`src/rtl/temporal_encoder.sv`:
```
// Binary-to-temporal encoder: latches N values, then drops line i from high to low
// at gamma time val_q[i] inside a 2**W-cycle window, followed by a rest phase.
module temporal_encoder #(
  parameter int N           = 4,
  parameter int W           = 3,
  parameter int REST_CYCLES = 2
) (
  input  logic           clk,
  input  logic           rst_n,
  input  logic           in_valid,
  output logic           in_ready,
  input  logic [N*W-1:0] in_vals,
  output logic [N-1:0]   spike_out,
  output logic [W-1:0]   time_out,
  output logic           busy,
  output logic           done
);

  // Handshake: a value set transfers on a rising edge where in_valid && in_ready;
  // in_ready is high only in IDLE and never depends combinationally on in_valid.

  localparam int RW = $clog2(REST_CYCLES + 1);
  localparam logic [W-1:0]  CNT_MAX   = '1;
  localparam logic [RW-1:0] REST_LAST = RW'(REST_CYCLES - 1);
  localparam logic [W-1:0]  NO_SPIKE  = '1;

  typedef enum logic [1:0] {
    IDLE = 2'd0,
    RUN  = 2'd1,
    REST = 2'd2
  } state_t;

  state_t          state_q;
  state_t          state_d;
  logic [W-1:0]    cnt;
  logic [RW-1:0]   rest_cnt;
  logic [N*W-1:0]  val_q;
  logic            accept;

  assign accept = in_valid && (state_q == IDLE);

  always_comb begin
    state_d = state_q;
    case (state_q)
      IDLE:    if (accept) state_d = RUN;
      RUN:     if (cnt == CNT_MAX) state_d = REST;
      REST:    if (rest_cnt == REST_LAST) state_d = IDLE;
      default: state_d = IDLE;
    endcase
  end

  always_ff @(posedge clk) begin
    if (!rst_n) state_q <= IDLE;
    else        state_q <= state_d;
  end

  // Counters saturate at their phase end so they never wrap inside a phase.
  always_ff @(posedge clk) begin
    if (!rst_n) begin
      cnt      <= '0;
      rest_cnt <= '0;
      val_q    <= '0;
    end else begin
      case (state_q)
        IDLE: begin
          if (accept) begin
            val_q <= in_vals;
            cnt   <= '0;
          end
        end
        RUN: begin
          if (cnt == CNT_MAX) rest_cnt <= '0;
          else                cnt      <= cnt + 1'b1;
        end
        REST: begin
          if (rest_cnt != REST_LAST) rest_cnt <= rest_cnt + 1'b1;
        end
        default: ;
      endcase
    end
  end

  // Line decode uses registered state only; an all-ones value never fires.
  always_comb begin
    spike_out = '1;
    for (int i = 0; i < N; i++) begin
      if ((state_q == RUN) && (cnt >= val_q[i*W +: W]) && (val_q[i*W +: W] != NO_SPIKE))
        spike_out[i] = 1'b0;
    end
  end

  assign in_ready = (state_q == IDLE);
  assign busy     = (state_q != IDLE);
  assign done     = (state_q == REST) && (rest_cnt == REST_LAST);
  assign time_out = (state_q == RUN) ? cnt : '0;

endmodule

```
`config.mk`:
```
export PLATFORM = ihp-sg13g2
export DESIGN_NAME = temporal_encoder
export DESIGN_NICKNAME = d
export VERILOG_FILES = /design/src/rtl/temporal_encoder.sv
export SDC_FILE = /design/constraint.sdc
export NUM_CORES = 1
export LEC_CHECK = 0
export ABC_AREA = 1
export BUFFER_PORTS_ARGS = -buffer_cell sg13g2_buf_2
export CAP_MARGIN = 20
export CORE_AREA = 20 20 83 86
export CTS_BUF_LIST = sg13g2_buf_4
export CTS_CLUSTER_SIZE = 7
export DETAILED_ROUTE_END_ITERATION = 8
export DIE_AREA = 0 0 103 106
export PLACE_DENSITY = 0.85
export SLEW_MARGIN = 20
export SYNTH_ARGS = -nofsm -noshare
export SYNTH_HDL_FRONTEND = slang
export SYNTH_SLANG_ARGS = --single-unit
```
`constraint.sdc`:
```
create_clock -name clk -period 0.9 [get_ports clk]
set_input_delay 0.045 -clock clk [delete_from_list [all_inputs] [get_ports clk]]
set_output_delay 0.045 -clock clk [all_outputs]
set_load 0.02 [all_outputs]
```
=== Word level (Yosys, flattened, before mapping) ===
Cells that the tools add are included.

* Flip-flop bits (word level): 19
* Input port bits: 15
* Output and inout bits: 10
* Logic and storage cells: 57

* $add $sub $neg: 2
* Order comparisons: 4
* Eq/ne operators: 14
* Muxes and demuxes: 15
* Reduce and logical (&&, ||, !) cells: 18

{| class="wikitable"
|+ Operators with widths
! kind !! count
|-
| $ge A3 B3 Y1 || 4
|-
| $ne A3 B3 Y1 const B || 4
|-
| $logic_and A1 B1 Y1 || 10
|-
| $mux W2 || 5
|-
| $mux W3 || 3
|-
| $reduce_and A3 Y1 || 3
|-
| $ne A2 B1 Y1 const B || 3
|-
| $ne A2 B2 Y1 const B || 3
|-
| $pmux W2 S3 || 1
|-
| $pmux W3 S2 || 1
|-
| $reduce_bool A2 Y1 || 3
|-
| $eq A2 B1 Y1 const B || 2
|-
| $mux W1 || 4
|-
| $pmux W2 S2 || 1
|-
| $add A3 B1 Y3 const B || 1
|-
| $eq A3 B3 Y1 const B || 1
|-
| $add A2 B1 Y2 const B || 1
|-
| $eq A2 B2 Y1 const B || 1
|-
| $logic_not A2 Y1 || 1
|-
| $reduce_and A2 Y1 || 1
|}

=== Longest topological paths before layout ===
Gate-level depths: netlist (run 1).

* Word-level depth: 4
* Depth in mapped cells: 7
* Gate-level depth less buffers: 7

=== Worst setup path before layout (run 1) ===
No wires, ideal clock.

* Path type: register to register
* Start: register state_q[0]
* End: register val_q[0]
* Setup time: 122 ps
* Arrival time: 677 ps
* Required time: 778 ps
* Slack: 101 ps
* Cell stages (with the launch flop): 7
* Path buffers: 2
* Clock period less this slack: 799 ps
* Path through: dfrbpq_1 nor2_2 nand2_2 buf_8 buf_16 o21ai_1 a21oi_1

* Word-level cells in the longest chain between the ends: 3

{| class="wikitable"
|+ Ends and longest elaborated chain
! item !! RTL line !! RTL
|-
| start: declaration || 33 || <nowiki>state_t state_q;</nowiki>
|-
| start signal: assignment || 54 || <nowiki>else state_q <= state_d;</nowiki>
|-
| $logic_not A2 Y1 (*) || - ||
|-
| named net in_ready || 11 || <nowiki>output logic in_ready,</nowiki>
|-
| $logic_and A1 B1 Y1 || 40 || <nowiki>assign accept = in_valid && (state_q == IDLE);</nowiki>
|-
| $reduce_and A2 Y1 (no source line) (*) || - ||
|-
| end signal: assignment || 67 || <nowiki>val_q <= in_vals;</nowiki>
|-
| end: declaration || 37 || <nowiki>logic [N*W-1:0] val_q;</nowiki>
|}

The timed path passes the listed nets; every way through them passes the cells marked *.
A chain may end at the register's enable or synchronous reset.

=== Final worst setup path (run 1) ===
* Start: register cnt[1]
* End: output spike_out[2]

* Word-level cells in the longest chain between the ends: 4

{| class="wikitable"
|+ Ends and longest elaborated chain
! item !! RTL line !! RTL
|-
| start: declaration || 35 || <nowiki>logic [W-1:0] cnt;</nowiki>
|-
| start signal: assignment || 73 || <nowiki>else cnt <= cnt + 1'b1;</nowiki>
|-
| $ge A3 B3 Y1 || 87 || <nowiki>if ((state_q == RUN) && (cnt >= val_q[i*W +: W]) && (val_q[i*W +: W] != NO_SPIKE))</nowiki>
|-
| $logic_and A1 B1 Y1 (2 in a row) || 87 ||
|-
| $mux W1 || 87 ||
|-
| end: declaration || 13 || <nowiki>output logic [N-1:0] spike_out,</nowiki>
|}

No other way between the ends.

==> key figures, run 1 <==
Run status
  – Outcome: complete, but fails checks
  – Failing checks: negative setup slack

STA
  – Max-fanout violation count: 0
  – Max Slew Vio Count: 0
  – Final Skew: 3.828 ps
  – Hold Vio Cnt, Final: 0
  – Setup violations, final: 12
  – Max Fclk: 1032 MHz
  – Tcrit/Tclk final: 107.7%
  – Unrepaired setup endpoints after global routing: yes
  – Setup TNS: -311.0 ps
  – Min Tclk post-route: 969.4 ps
  – Worst setup margin: -69.40 ps
  – Worst slew pin tran: 152.1 ps
  – Slew margin rel.: 93.93%

Yosys
  – Cell Area, Synth: 1900 um2
  – Cell taking the most area after synthesis: dfrbpq_1
  – Post-synthesis sequential area ratio: 49.00%
  – Synthesized area per cell: 14.18 um2
  – #FFs+latches synth: 19
  – Mapped Cells: 134
  – Main synth FF type: dfrbpq_1
  – Synth unique cells: 20
  – Synth top area cells: dfrbpq_1 (49%), a21oi_1 (11%), nand2_1 (9.9%)
  – Top cell type's share of synthesized area: 49.00%
  – Most frequent cell after synthesis: nand2_1
  – Synth Warn #: 1
  – Synth cell count leaders: nand2_1 (26), a21oi_1 (23), inv_1 (21)

Critical path
  – Arr. time, crit path: 920 ps
  – Critical path type: flip-flop to output port
  – CP Capture Type: output port
  – Required @ worst endpoint: 850 ps
  – CP max FO: 6
  – Startpoint type of the worst setup path: flip-flop

Pwr
  – P_leak: 0.08921 uW
  – Max IR drop VDD: 6222 uV
  – Pwr dens: 729.8 nW/um2

Placement
  – Post-place setup slack: 42.98 ps
  – GPL Wtd Cong: 0.5392
  – # port buffers: 24
  – Final HPWL DP: 2.967 mm

Clocking
  – Clock Latency Late Sink: 190 ps
  – Max Root-Sink Buffers: 2
  – Root buffer cell: buf_4
  – Total CTS buffers: 5
  – CTS H-tree lvls: 2
  – Number of clock sinks: 19
  – Clock transition at path regs: 40 ps
  – Post-CTS Hold Fix Bufs: 0
  – TritonCTS clock tree: done

Global route
  – Largest net degree at the start of global routing: 9
  – GRT Residual Overflow: 0
  – Total GRT Usage: 5.163%
  – Antenna violations before repair: 0
  – Number of global-route vias before repair: 983
  – First-pass GRT wire length: 5.990 mm

Die
  – Core area: 3774 um2
  – Num rows: 16
  – Initial Utilization: 50.34%
  – Tap Count: 0
  – Die H: 106 um
  – Die footprint: 10,920 um2
  – Ports: 25
  – Die width: 103 um

Routing
  – Total wire length: 4.195 mm
  – Routed vias/inst: 5.392
  – Via Count: 1,100
  – First drt pass iteration count: 4
  – Post-route ant nets: 0
  – DRC viols: 0
  – DR WL/cell: 20.56 um
  – Starting DRT DRC Count: 103

Min path
  – Hold Path Class: primary input to flip-flop

Final layout
  – Syn-to-layout area delta: 34.96%
  – Nets: 220
  – Fillers: 196
  – Share of cells above drive strength 1: 27.45%
  – Diodes inserted: 0

Run
  – Max Cap Viol: 0
kinds of logic after synthesis:
logic type	count (synthesis)	share of synthesized area, %
and+or+nand+nor	46	19.10
AOI/OAI and AO/OA	41	19.77
buffers and inverters	27	11.75
DFF	19	49.00
other	1	0.3821
worst paths after layout:
path	start	to	slack, ps	depth (start not counted)
worst min register to register	val_q[3]	val_q[3]	300	2
worst min-delay path	in_vals[3]	val_q[3]	50	3
worst max register to register	state_q[1]	val_q[5]	-20	6
worst max-delay path	cnt[1]	spike_out[2]	-70	6
layer usage:
metal / part of all wire (%) / track usage (%) / routed length [um]
Metal4: 3.8 / 0 / 161
Metal5: 0 / 0 / 0
Metal3: 44 / 8.065 / 1838
Metal2: 52 / 13.38 / 2195
registers in the layout (all words and copies together) (netlist names):
register,count
val_q,12
cnt,3
rest_cnt,2
state_q,2
power breakdown:
group | switching [uW] | total (uW) | internal, uW
Clock | 193 | 400 | 207
Sequential | 20.0 | 1230 | 1210
Combinational | 143 | 246 | 102
Total | 356 | 1870 | 1510
cell type report:
class / instances / area, um2 / share of cell area (%)
sequential: 19 / 939.9 / 36.66
multi-input combinational: 87 / 765.7 / 29.87
timing repair buffer: 50 / 493.5 / 19.25
inverter: 23 / 148.8 / 5.803
tie: 19 / 137.9 / 5.379
clock buffer: 5 / 72.58 / 2.831
clock inverter: 1 / 5.443 / 0.2123
critical path, stage by stage, from the launching register on:
cell	delay [ps]
dfrbpq_2	230
inv_4	40
nand2_2	90
nand2_2	50
nand2_1	70
o21ai_1	120
buf_2	130
cells in the final DEF (no fill, tap or decap):
cell	n
nor2b_1	2
dfrbpq_1	14
nor3_1	1
buf_2	23
nand2_1	22
buf_4	6
buf_1	21
nand2_2	6
nand3_1	6
o21ai_1	16
tiehi	19
dfrbpq_2	5
buf_8	5
nand2b_1	1
inv_1	17
nor2_2	3
inv_4	3
a21oi_2	1
nor2_1	5
inv_2	4
a21oi_1	22
a22oi_1	2
stage by stage:
stage / std cells / instance area (um2) / power [uW] / hold WS [ps] / util, %
global route: 204 / 2564 / 1939 / 54.50 / 67.93
detailed placement: 179 / 2217 / 1428 / 254.2 / 58.75
floorplan: 152 / 2030 / 1369 / 130.6 / -
global placement: 179 / 2217 / 1420 / 250.2 / 58.75
finish: 204 / 2564 / 1871 / 52.11 / 67.93
CTS: 190 / 2355 / 1832 / 53.28 / 62.40
repair_timing:
action / in CTS / in global routing
setup buffers: 5 / 14
endpoints found under the hold margin: 0 / 0
pin swaps: 1 / 8
setup endpoints to repair: 4 / 16
resized for setup: 9 / 19
Note: power is estimated with default switching activity, not from simulation.
==> run 2, diff against run 1 <==
- ABC_AREA: 1 -> unset
==> run 2 against run 1 <==
The flow still finishes with violations (negative setup slack). Routed wire length shrank 11%. Non-clock buffer count decreased by 10. Maximum frequency is 3.8% higher. Combinational power is 12% higher. Total power up 1.3%. Cell count shrank 13%. Sequential share of layout area about the same. Final area about the same. Critical path type unchanged. Largest power group unchanged. Highest routed layer unchanged.
==> key figures, run 2 <==
Run status
  – Outcome: complete, but fails checks
  – Failing checks: negative setup slack

Yosys
  – Synth cell count leaders: dfrbpq_1 (19), a21oi_1 (13), and2_1 (12)
  – Most frequent cell after synthesis: dfrbpq_1
  – Synth Warn #: 1
  – Synthesized area per cell: 16.39 um2
  – Synth unique cells: 26
  – Main synth FF type: dfrbpq_1
  – Post-synthesis sequential area ratio: 49.38%
  – Top cell type's share of synthesized area: 49.38%
  – Mapped Cells: 115
  – Cell taking the most area after synthesis: dfrbpq_1
  – Cell Area, Synth: 1885 um2
  – #FFs+latches synth: 19
  – Synth top area cells: dfrbpq_1 (49%), a21oi_1 (6.3%), and2_1 (5.8%)

Critical path
  – Length in cells of the worst reg-to-reg path: 5
  – Required @ worst endpoint: 850 ps
  – Critical path type: flip-flop to output port
  – Startpoint type of the worst setup path: flip-flop
  – Arr. time, crit path: 890 ps
  – CP Capture Type: output port
  – CP max FO: 4
  – Worst r2r src: state_q[0]
  – Reg2reg end: rest_cnt[0]
  – Reg2Reg Setup Slack: 20 ps

Clocking
  – CTS H-tree lvls: 2
  – Total CTS buffers: 5
  – Max Root-Sink Buffers: 2
  – Number of clock sinks: 19
  – Root buffer cell: buf_4
  – Post-CTS Hold Fix Bufs: 0
  – Clock transition at path regs: 40 ps
  – TritonCTS clock tree: done
  – Clock Latency Late Sink: 190 ps

STA
  – Setup violations, final: 5
  – Setup TNS: -112.1 ps
  – Worst slew pin tran: 180.9 ps
  – Tcrit/Tclk final: 103.7%
  – Hold Vio Cnt, Final: 0
  – Max Fclk: 1071 MHz
  – Unrepaired setup endpoints after global routing: yes
  – Max-fanout violation count: 0
  – Final Skew: 5.733 ps
  – Slew margin rel.: 92.79%
  – Worst setup margin: -33.50 ps
  – Min Tclk post-route: 933.5 ps
  – Max Slew Vio Count: 0

Min path
  – Hold Startpoint: in_vals[1]
  – Worst Hold Path EP: val_q[1]
  – Hold Path Class: primary input to flip-flop
  – Hold Path Depth: 3

Final layout
  – Regs by FF count: val_q x12, cnt x3
  – Register with the most flip-flops: val_q
  – Syn-to-layout area delta: 35.90%
  – Fillers: 191
  – Reg area: 939.9 um2
  – Commonest cells after routing, fill and taps aside: buf_2 (26), tiehi (19), dfrbpq_1 (14)
  – Share of cells above drive strength 1: 33.90%
  – Cell Count, Final, Fillers Out: 177
  – Fin area: 2562 um2
  – Max FFs per register: 12
  – Area occupied by multi-input gates: 896.3 um2
  – Commonest non-fill, non-tap cell in the layout: buf_2
  – Diodes inserted: 0
  – Nets: 191

Routing
  – Via Count: 939
  – Starting DRT DRC Count: 65
  – Total wire length: 3.718 mm
  – WL Metal4: 76 um
  – Routed vias/inst: 5.305
  – Post-route ant nets: 0
  – DR WL/cell: 21.01 um
  – DRC viols: 0
  – DRT Metal2 WL: 2.238 mm
  – First drt pass iteration count: 4
  – Metal3 Wirelength: 1.403 mm

Global route
  – Total GRT Usage: 4.990%
  – Antenna violations before repair: 0
  – Number of global-route vias before repair: 905
  – Largest net degree at the start of global routing: 9
  – GRT Residual Overflow: 0
  – First-pass GRT wire length: 5.760 mm

Placement
  – Placed insts: 165
  – # port buffers: 24
  – Final HPWL DP: 2.911 mm
  – GPL Wtd Cong: 0.4889
  – Placed cell areas: 2281 um2
  – Post-place setup slack: 56.24 ps

Die
  – Num rows: 16
  – Ports: 25
  – Die H: 106 um
  – Die width: 103 um
  – Core area: 3774 um2
  – Die footprint: 10,920 um2
  – Initial Utilization: 49.95%
  – Tap Count: 0

Pwr
  – Max IR drop VDD: 5497 uV
  – Pwr dens: 739.9 nW/um2
  – P_leak: 0.09378 uW

Run
  – Max Cap Viol: 0
## run 2: cell types whose count changed after synthesis, moves of 5 or more
cell,before,now
mux2_2,0,5
and2_1,0,12
inv_1,21,7
a21oi_1,23,13
o21ai_1,16,5
nand2_1,26,11
## run 2: cell families after synthesis
| kind of cell | synth area share [%] |
|---|---|
| multiplexers | 9.144 |
| flip-flops | 49.38 |
| AO/OA/AOI/OAI | 11.16 |
| AND/OR/NAND/NOR | 25.41 |
| other | 0.3850 |
| buffers and inverters | 4.524 |
## run 2: what timing repair did
item	4_1_cts	5_1_grt
setup buffers	5	0
pin swaps	2	5
endpoints found under the setup margin	7	21
resized for setup	15	12
## run 2: worst max-delay path by stage
stage | from | endpoint | slack (ps) | depth (start not counted)
finish | cnt[1] | spike_out[1] | -30 | 5
global route | cnt[2] | spike_out[1] | -110 | 5
CTS | cnt[0] | spike_out[1] | -30 | 5
detailed placement | state_q[0] | cnt[1] | 60 | 5
global placement | state_q[0] | cnt[2] | 70 | 5
floorplan | state_q[0] | val_q[10] | -50 | 5
## run 2: through the flow
stage / power [uW] / hold WS (ps) / util, %
5_1_grt: 1967 / 24.57 / 67.88
6_report: 1896 / 33.55 / 67.88
2_1_floorplan: 1375 / 132.1 / -
4_1_cts: 1876 / 28.53 / 65.67
3_3_place_gp: 1442 / 220.5 / 60.43
3_5_place_dp: 1450 / 230.1 / 60.43
## run 2: area by class of cell
class	count	share of cell area (%)
sequential	19	36.69
multi-input combinational	84	34.99
timing repair buffer	40	17.92
tie	19	5.382
clock buffer	5	2.833
inverter	7	1.558
clock inverter	3	0.6374
## run 2: power by group
part | switching (uW) | internal, uW
Sequential | 20.7 | 1190
Clock | 191 | 214
Combinational | 121 | 155
## run 2: routing by layer
layer,global-route usage (%),vias up,part of all wire (%)
Metal5,0,-,0
Metal1,-,513,-
Metal3,6.583,16,38
Metal4,0,0,2.0
Metal2,14.62,410,60
## run 2: critical path: stages (launching register included)
cell      delay, ps
dfrbpq_2        210
or2_1           120
nor2b_2         120
nor3_2           30
nand3b_1        100
buf_2           120
==> run 3, diff against run 2 <==
- CELL_PAD_IN_SITES_DETAIL_PLACEMENT: unset -> 0
- CELL_PAD_IN_SITES_GLOBAL_PLACEMENT: unset -> 1
- CORE_AREA: 20 20 83 86 -> unset
- CORE_MARGIN: unset -> 20
- CORE_UTILIZATION: unset -> 44
- DIE_AREA: 0 0 103 106 -> unset
- PLACE_DENSITY: 0.85 -> 0.95
==> run 3 against run 2 <==
The flow still finishes with violations (negative setup slack). Combinational power decreased by 4%. Sequential share of layout area increased by 0.34 points. Critical path type unchanged. Core utilization decreased by 3.6 points. Critical path depth unchanged. Largest cell class unchanged. Hold slack got worse by 1.3 ps. Largest power group unchanged.
==> key figures, run 3 (same netlist as run 2, synthesis figures left out) <==
Final layout
  – Share of cells above drive strength 1: 32.58%
  – Commonest cells after routing, fill and taps aside: buf_2 (25), tiehi (19), dfrbpq_1 (14)
  – Max FFs per register: 12
  – Syn-to-layout area delta: 34.65%
  – Register with the most flip-flops: val_q
  – Fillers: 197
  – Regs by FF count: val_q x12, cnt x3
  – Nets: 193
  – Diodes inserted: 0
  – Commonest non-fill, non-tap cell in the layout: buf_2

Clocking
  – CTS H-tree lvls: 2
  – Root buffer cell: buf_4
  – Max Root-Sink Buffers: 2
  – Clock transition at path regs: 40 ps
  – Number of clock sinks: 19
  – TritonCTS clock tree: done
  – Clock Latency Late Sink: 190 ps
  – Total CTS buffers: 5

Routing
  – Post-route ant nets: 0
  – WL Metal4: 78 um
  – Metal3 Wirelength: 1.457 mm
  – Via Count: 920
  – Routed vias/inst: 5.169
  – Starting DRT DRC Count: 54
  – DRT Metal2 WL: 2.228 mm
  – DR WL/cell: 21.15 um
  – First drt pass iteration count: 4
  – Total wire length: 3.765 mm
  – DRC viols: 0

STA
  – Hold Vio Cnt, Final: 0
  – Worst slew pin tran: 174.3 ps
  – Max Slew Vio Count: 0
  – Worst setup margin: -25.65 ps
  – Tcrit/Tclk final: 102.8%
  – Setup TNS: -113.5 ps
  – Max-fanout violation count: 0
  – Slew margin rel.: 93.05%
  – Unrepaired setup endpoints after global routing: yes
  – Max Fclk: 1080 MHz
  – Min Tclk post-route: 925.6 ps
  – Setup violations, final: 6
  – Final Skew: 4.558 ps

Die
  – Tap Count: 0
  – Num rows: 16
  – Initial Utilization: 47.75%
  – Die footprint: 11,120 um2
  – Core area: 3948 um2
  – Die H: 105.5 um
  – Ports: 25
  – Die width: 105.5 um

Global route
  – First-pass GRT wire length: 5.896 mm
  – Antenna violations before repair: 0
  – Largest net degree at the start of global routing: 9
  – Number of global-route vias before repair: 954
  – GRT Residual Overflow: 0
  – Total GRT Usage: 4.979%

Min path
  – Hold Path Depth: 3
  – Hold Path Class: primary input to flip-flop

Run
  – Max Cap Viol: 0

Critical path
  – CP Capture Type: output port
  – Critical path type: flip-flop to output port
  – CP max FO: 6
  – Startpoint type of the worst setup path: flip-flop
  – Arr. time, crit path: 880 ps
  – Length in cells of the worst reg-to-reg path: 5
  – Required @ worst endpoint: 850 ps

Pwr
  – Max IR drop VDD: 9089 uV
  – P_leak: 0.1047 uW
  – Pwr dens: 738.2 nW/um2

Placement
  – Final HPWL DP: 2.906 mm
  – # port buffers: 24
  – Post-place setup slack: 43.43 ps
  – GPL Wtd Cong: 0.4923

Run status
  – Failing checks: negative setup slack
  – Outcome: complete, but fails checks
==> run 3: cell count changes in the layout (fill, tap and decap cells not counted), sizes merged <==
cell / before / now
buf: 45 / 47
inv: 10 / 9
==> run 3: metrics by stage <==
step                      total power (uW)  cell area (um2)  utilization, %  std cells  hold slack (ps)
after floorplan                       1375             2019               -        133            132.1
after global placement                1443             2272           57.54        163            221.0
after detailed placement              1451             2272           57.54        163            226.7
after CTS                             1869             2460           62.32        176            30.95
after global routing                  1957             2538           64.29        178            32.17
final                                 1874             2538           64.29        178            32.20
==> run 3: critical path, stage by stage, from the launching register on <==
cell      delay (ps)
dfrbpq_2         190
nor2b_2          130
buf_8            100
buf_8             70
nand3b_1          80
buf_2            120
==> run 3: final timing paths <==
kind                            startpoint      endpoint  slack [ps]
worst min register to register    val_q[0]      val_q[0]         320
worst min-delay path            in_vals[2]      val_q[2]          30
worst max register to register  state_q[0]   rest_cnt[0]          30
worst max-delay path            state_q[0]  spike_out[1]         -30
==> run 3: final cells by class <==
| cell class | count | area, um2 | area share [%] |
|---|---|---|---|
| flip-flops and latches | 19 | 939.9 | 37.03 |
| multi-input cells | 84 | 899.9 | 35.45 |
| repair buffers | 42 | 437.3 | 17.23 |
| tie cells | 19 | 137.9 | 5.432 |
| clock buffers | 5 | 72.58 | 2.859 |
| inverters | 7 | 39.92 | 1.573 |
| clock inverters | 2 | 10.89 | 0.4289 |
==> run 3: repair_timing <==
item	in CTS	in global routing
resized for setup	11	11
setup buffers	6	4
setup endpoints to repair	6	16
pin swaps	2	4
hold buffers	0	0
==> run 3: routing by layer <==
layer,vias up,GRT usage [%],share of wire (%)
Metal1,514,-,-
Metal2,384,13.69,59
Metal3,22,7.105,39
Metal4,0,0,2.1
Metal5,-,0,0
==> run 3: power by group <==
group | switching (uW) | total [uW] | internal (uW)
Sequential | 19.2 | 1210 | 1190
Combinational | 121 | 266 | 146
Clock | 184 | 394 | 210
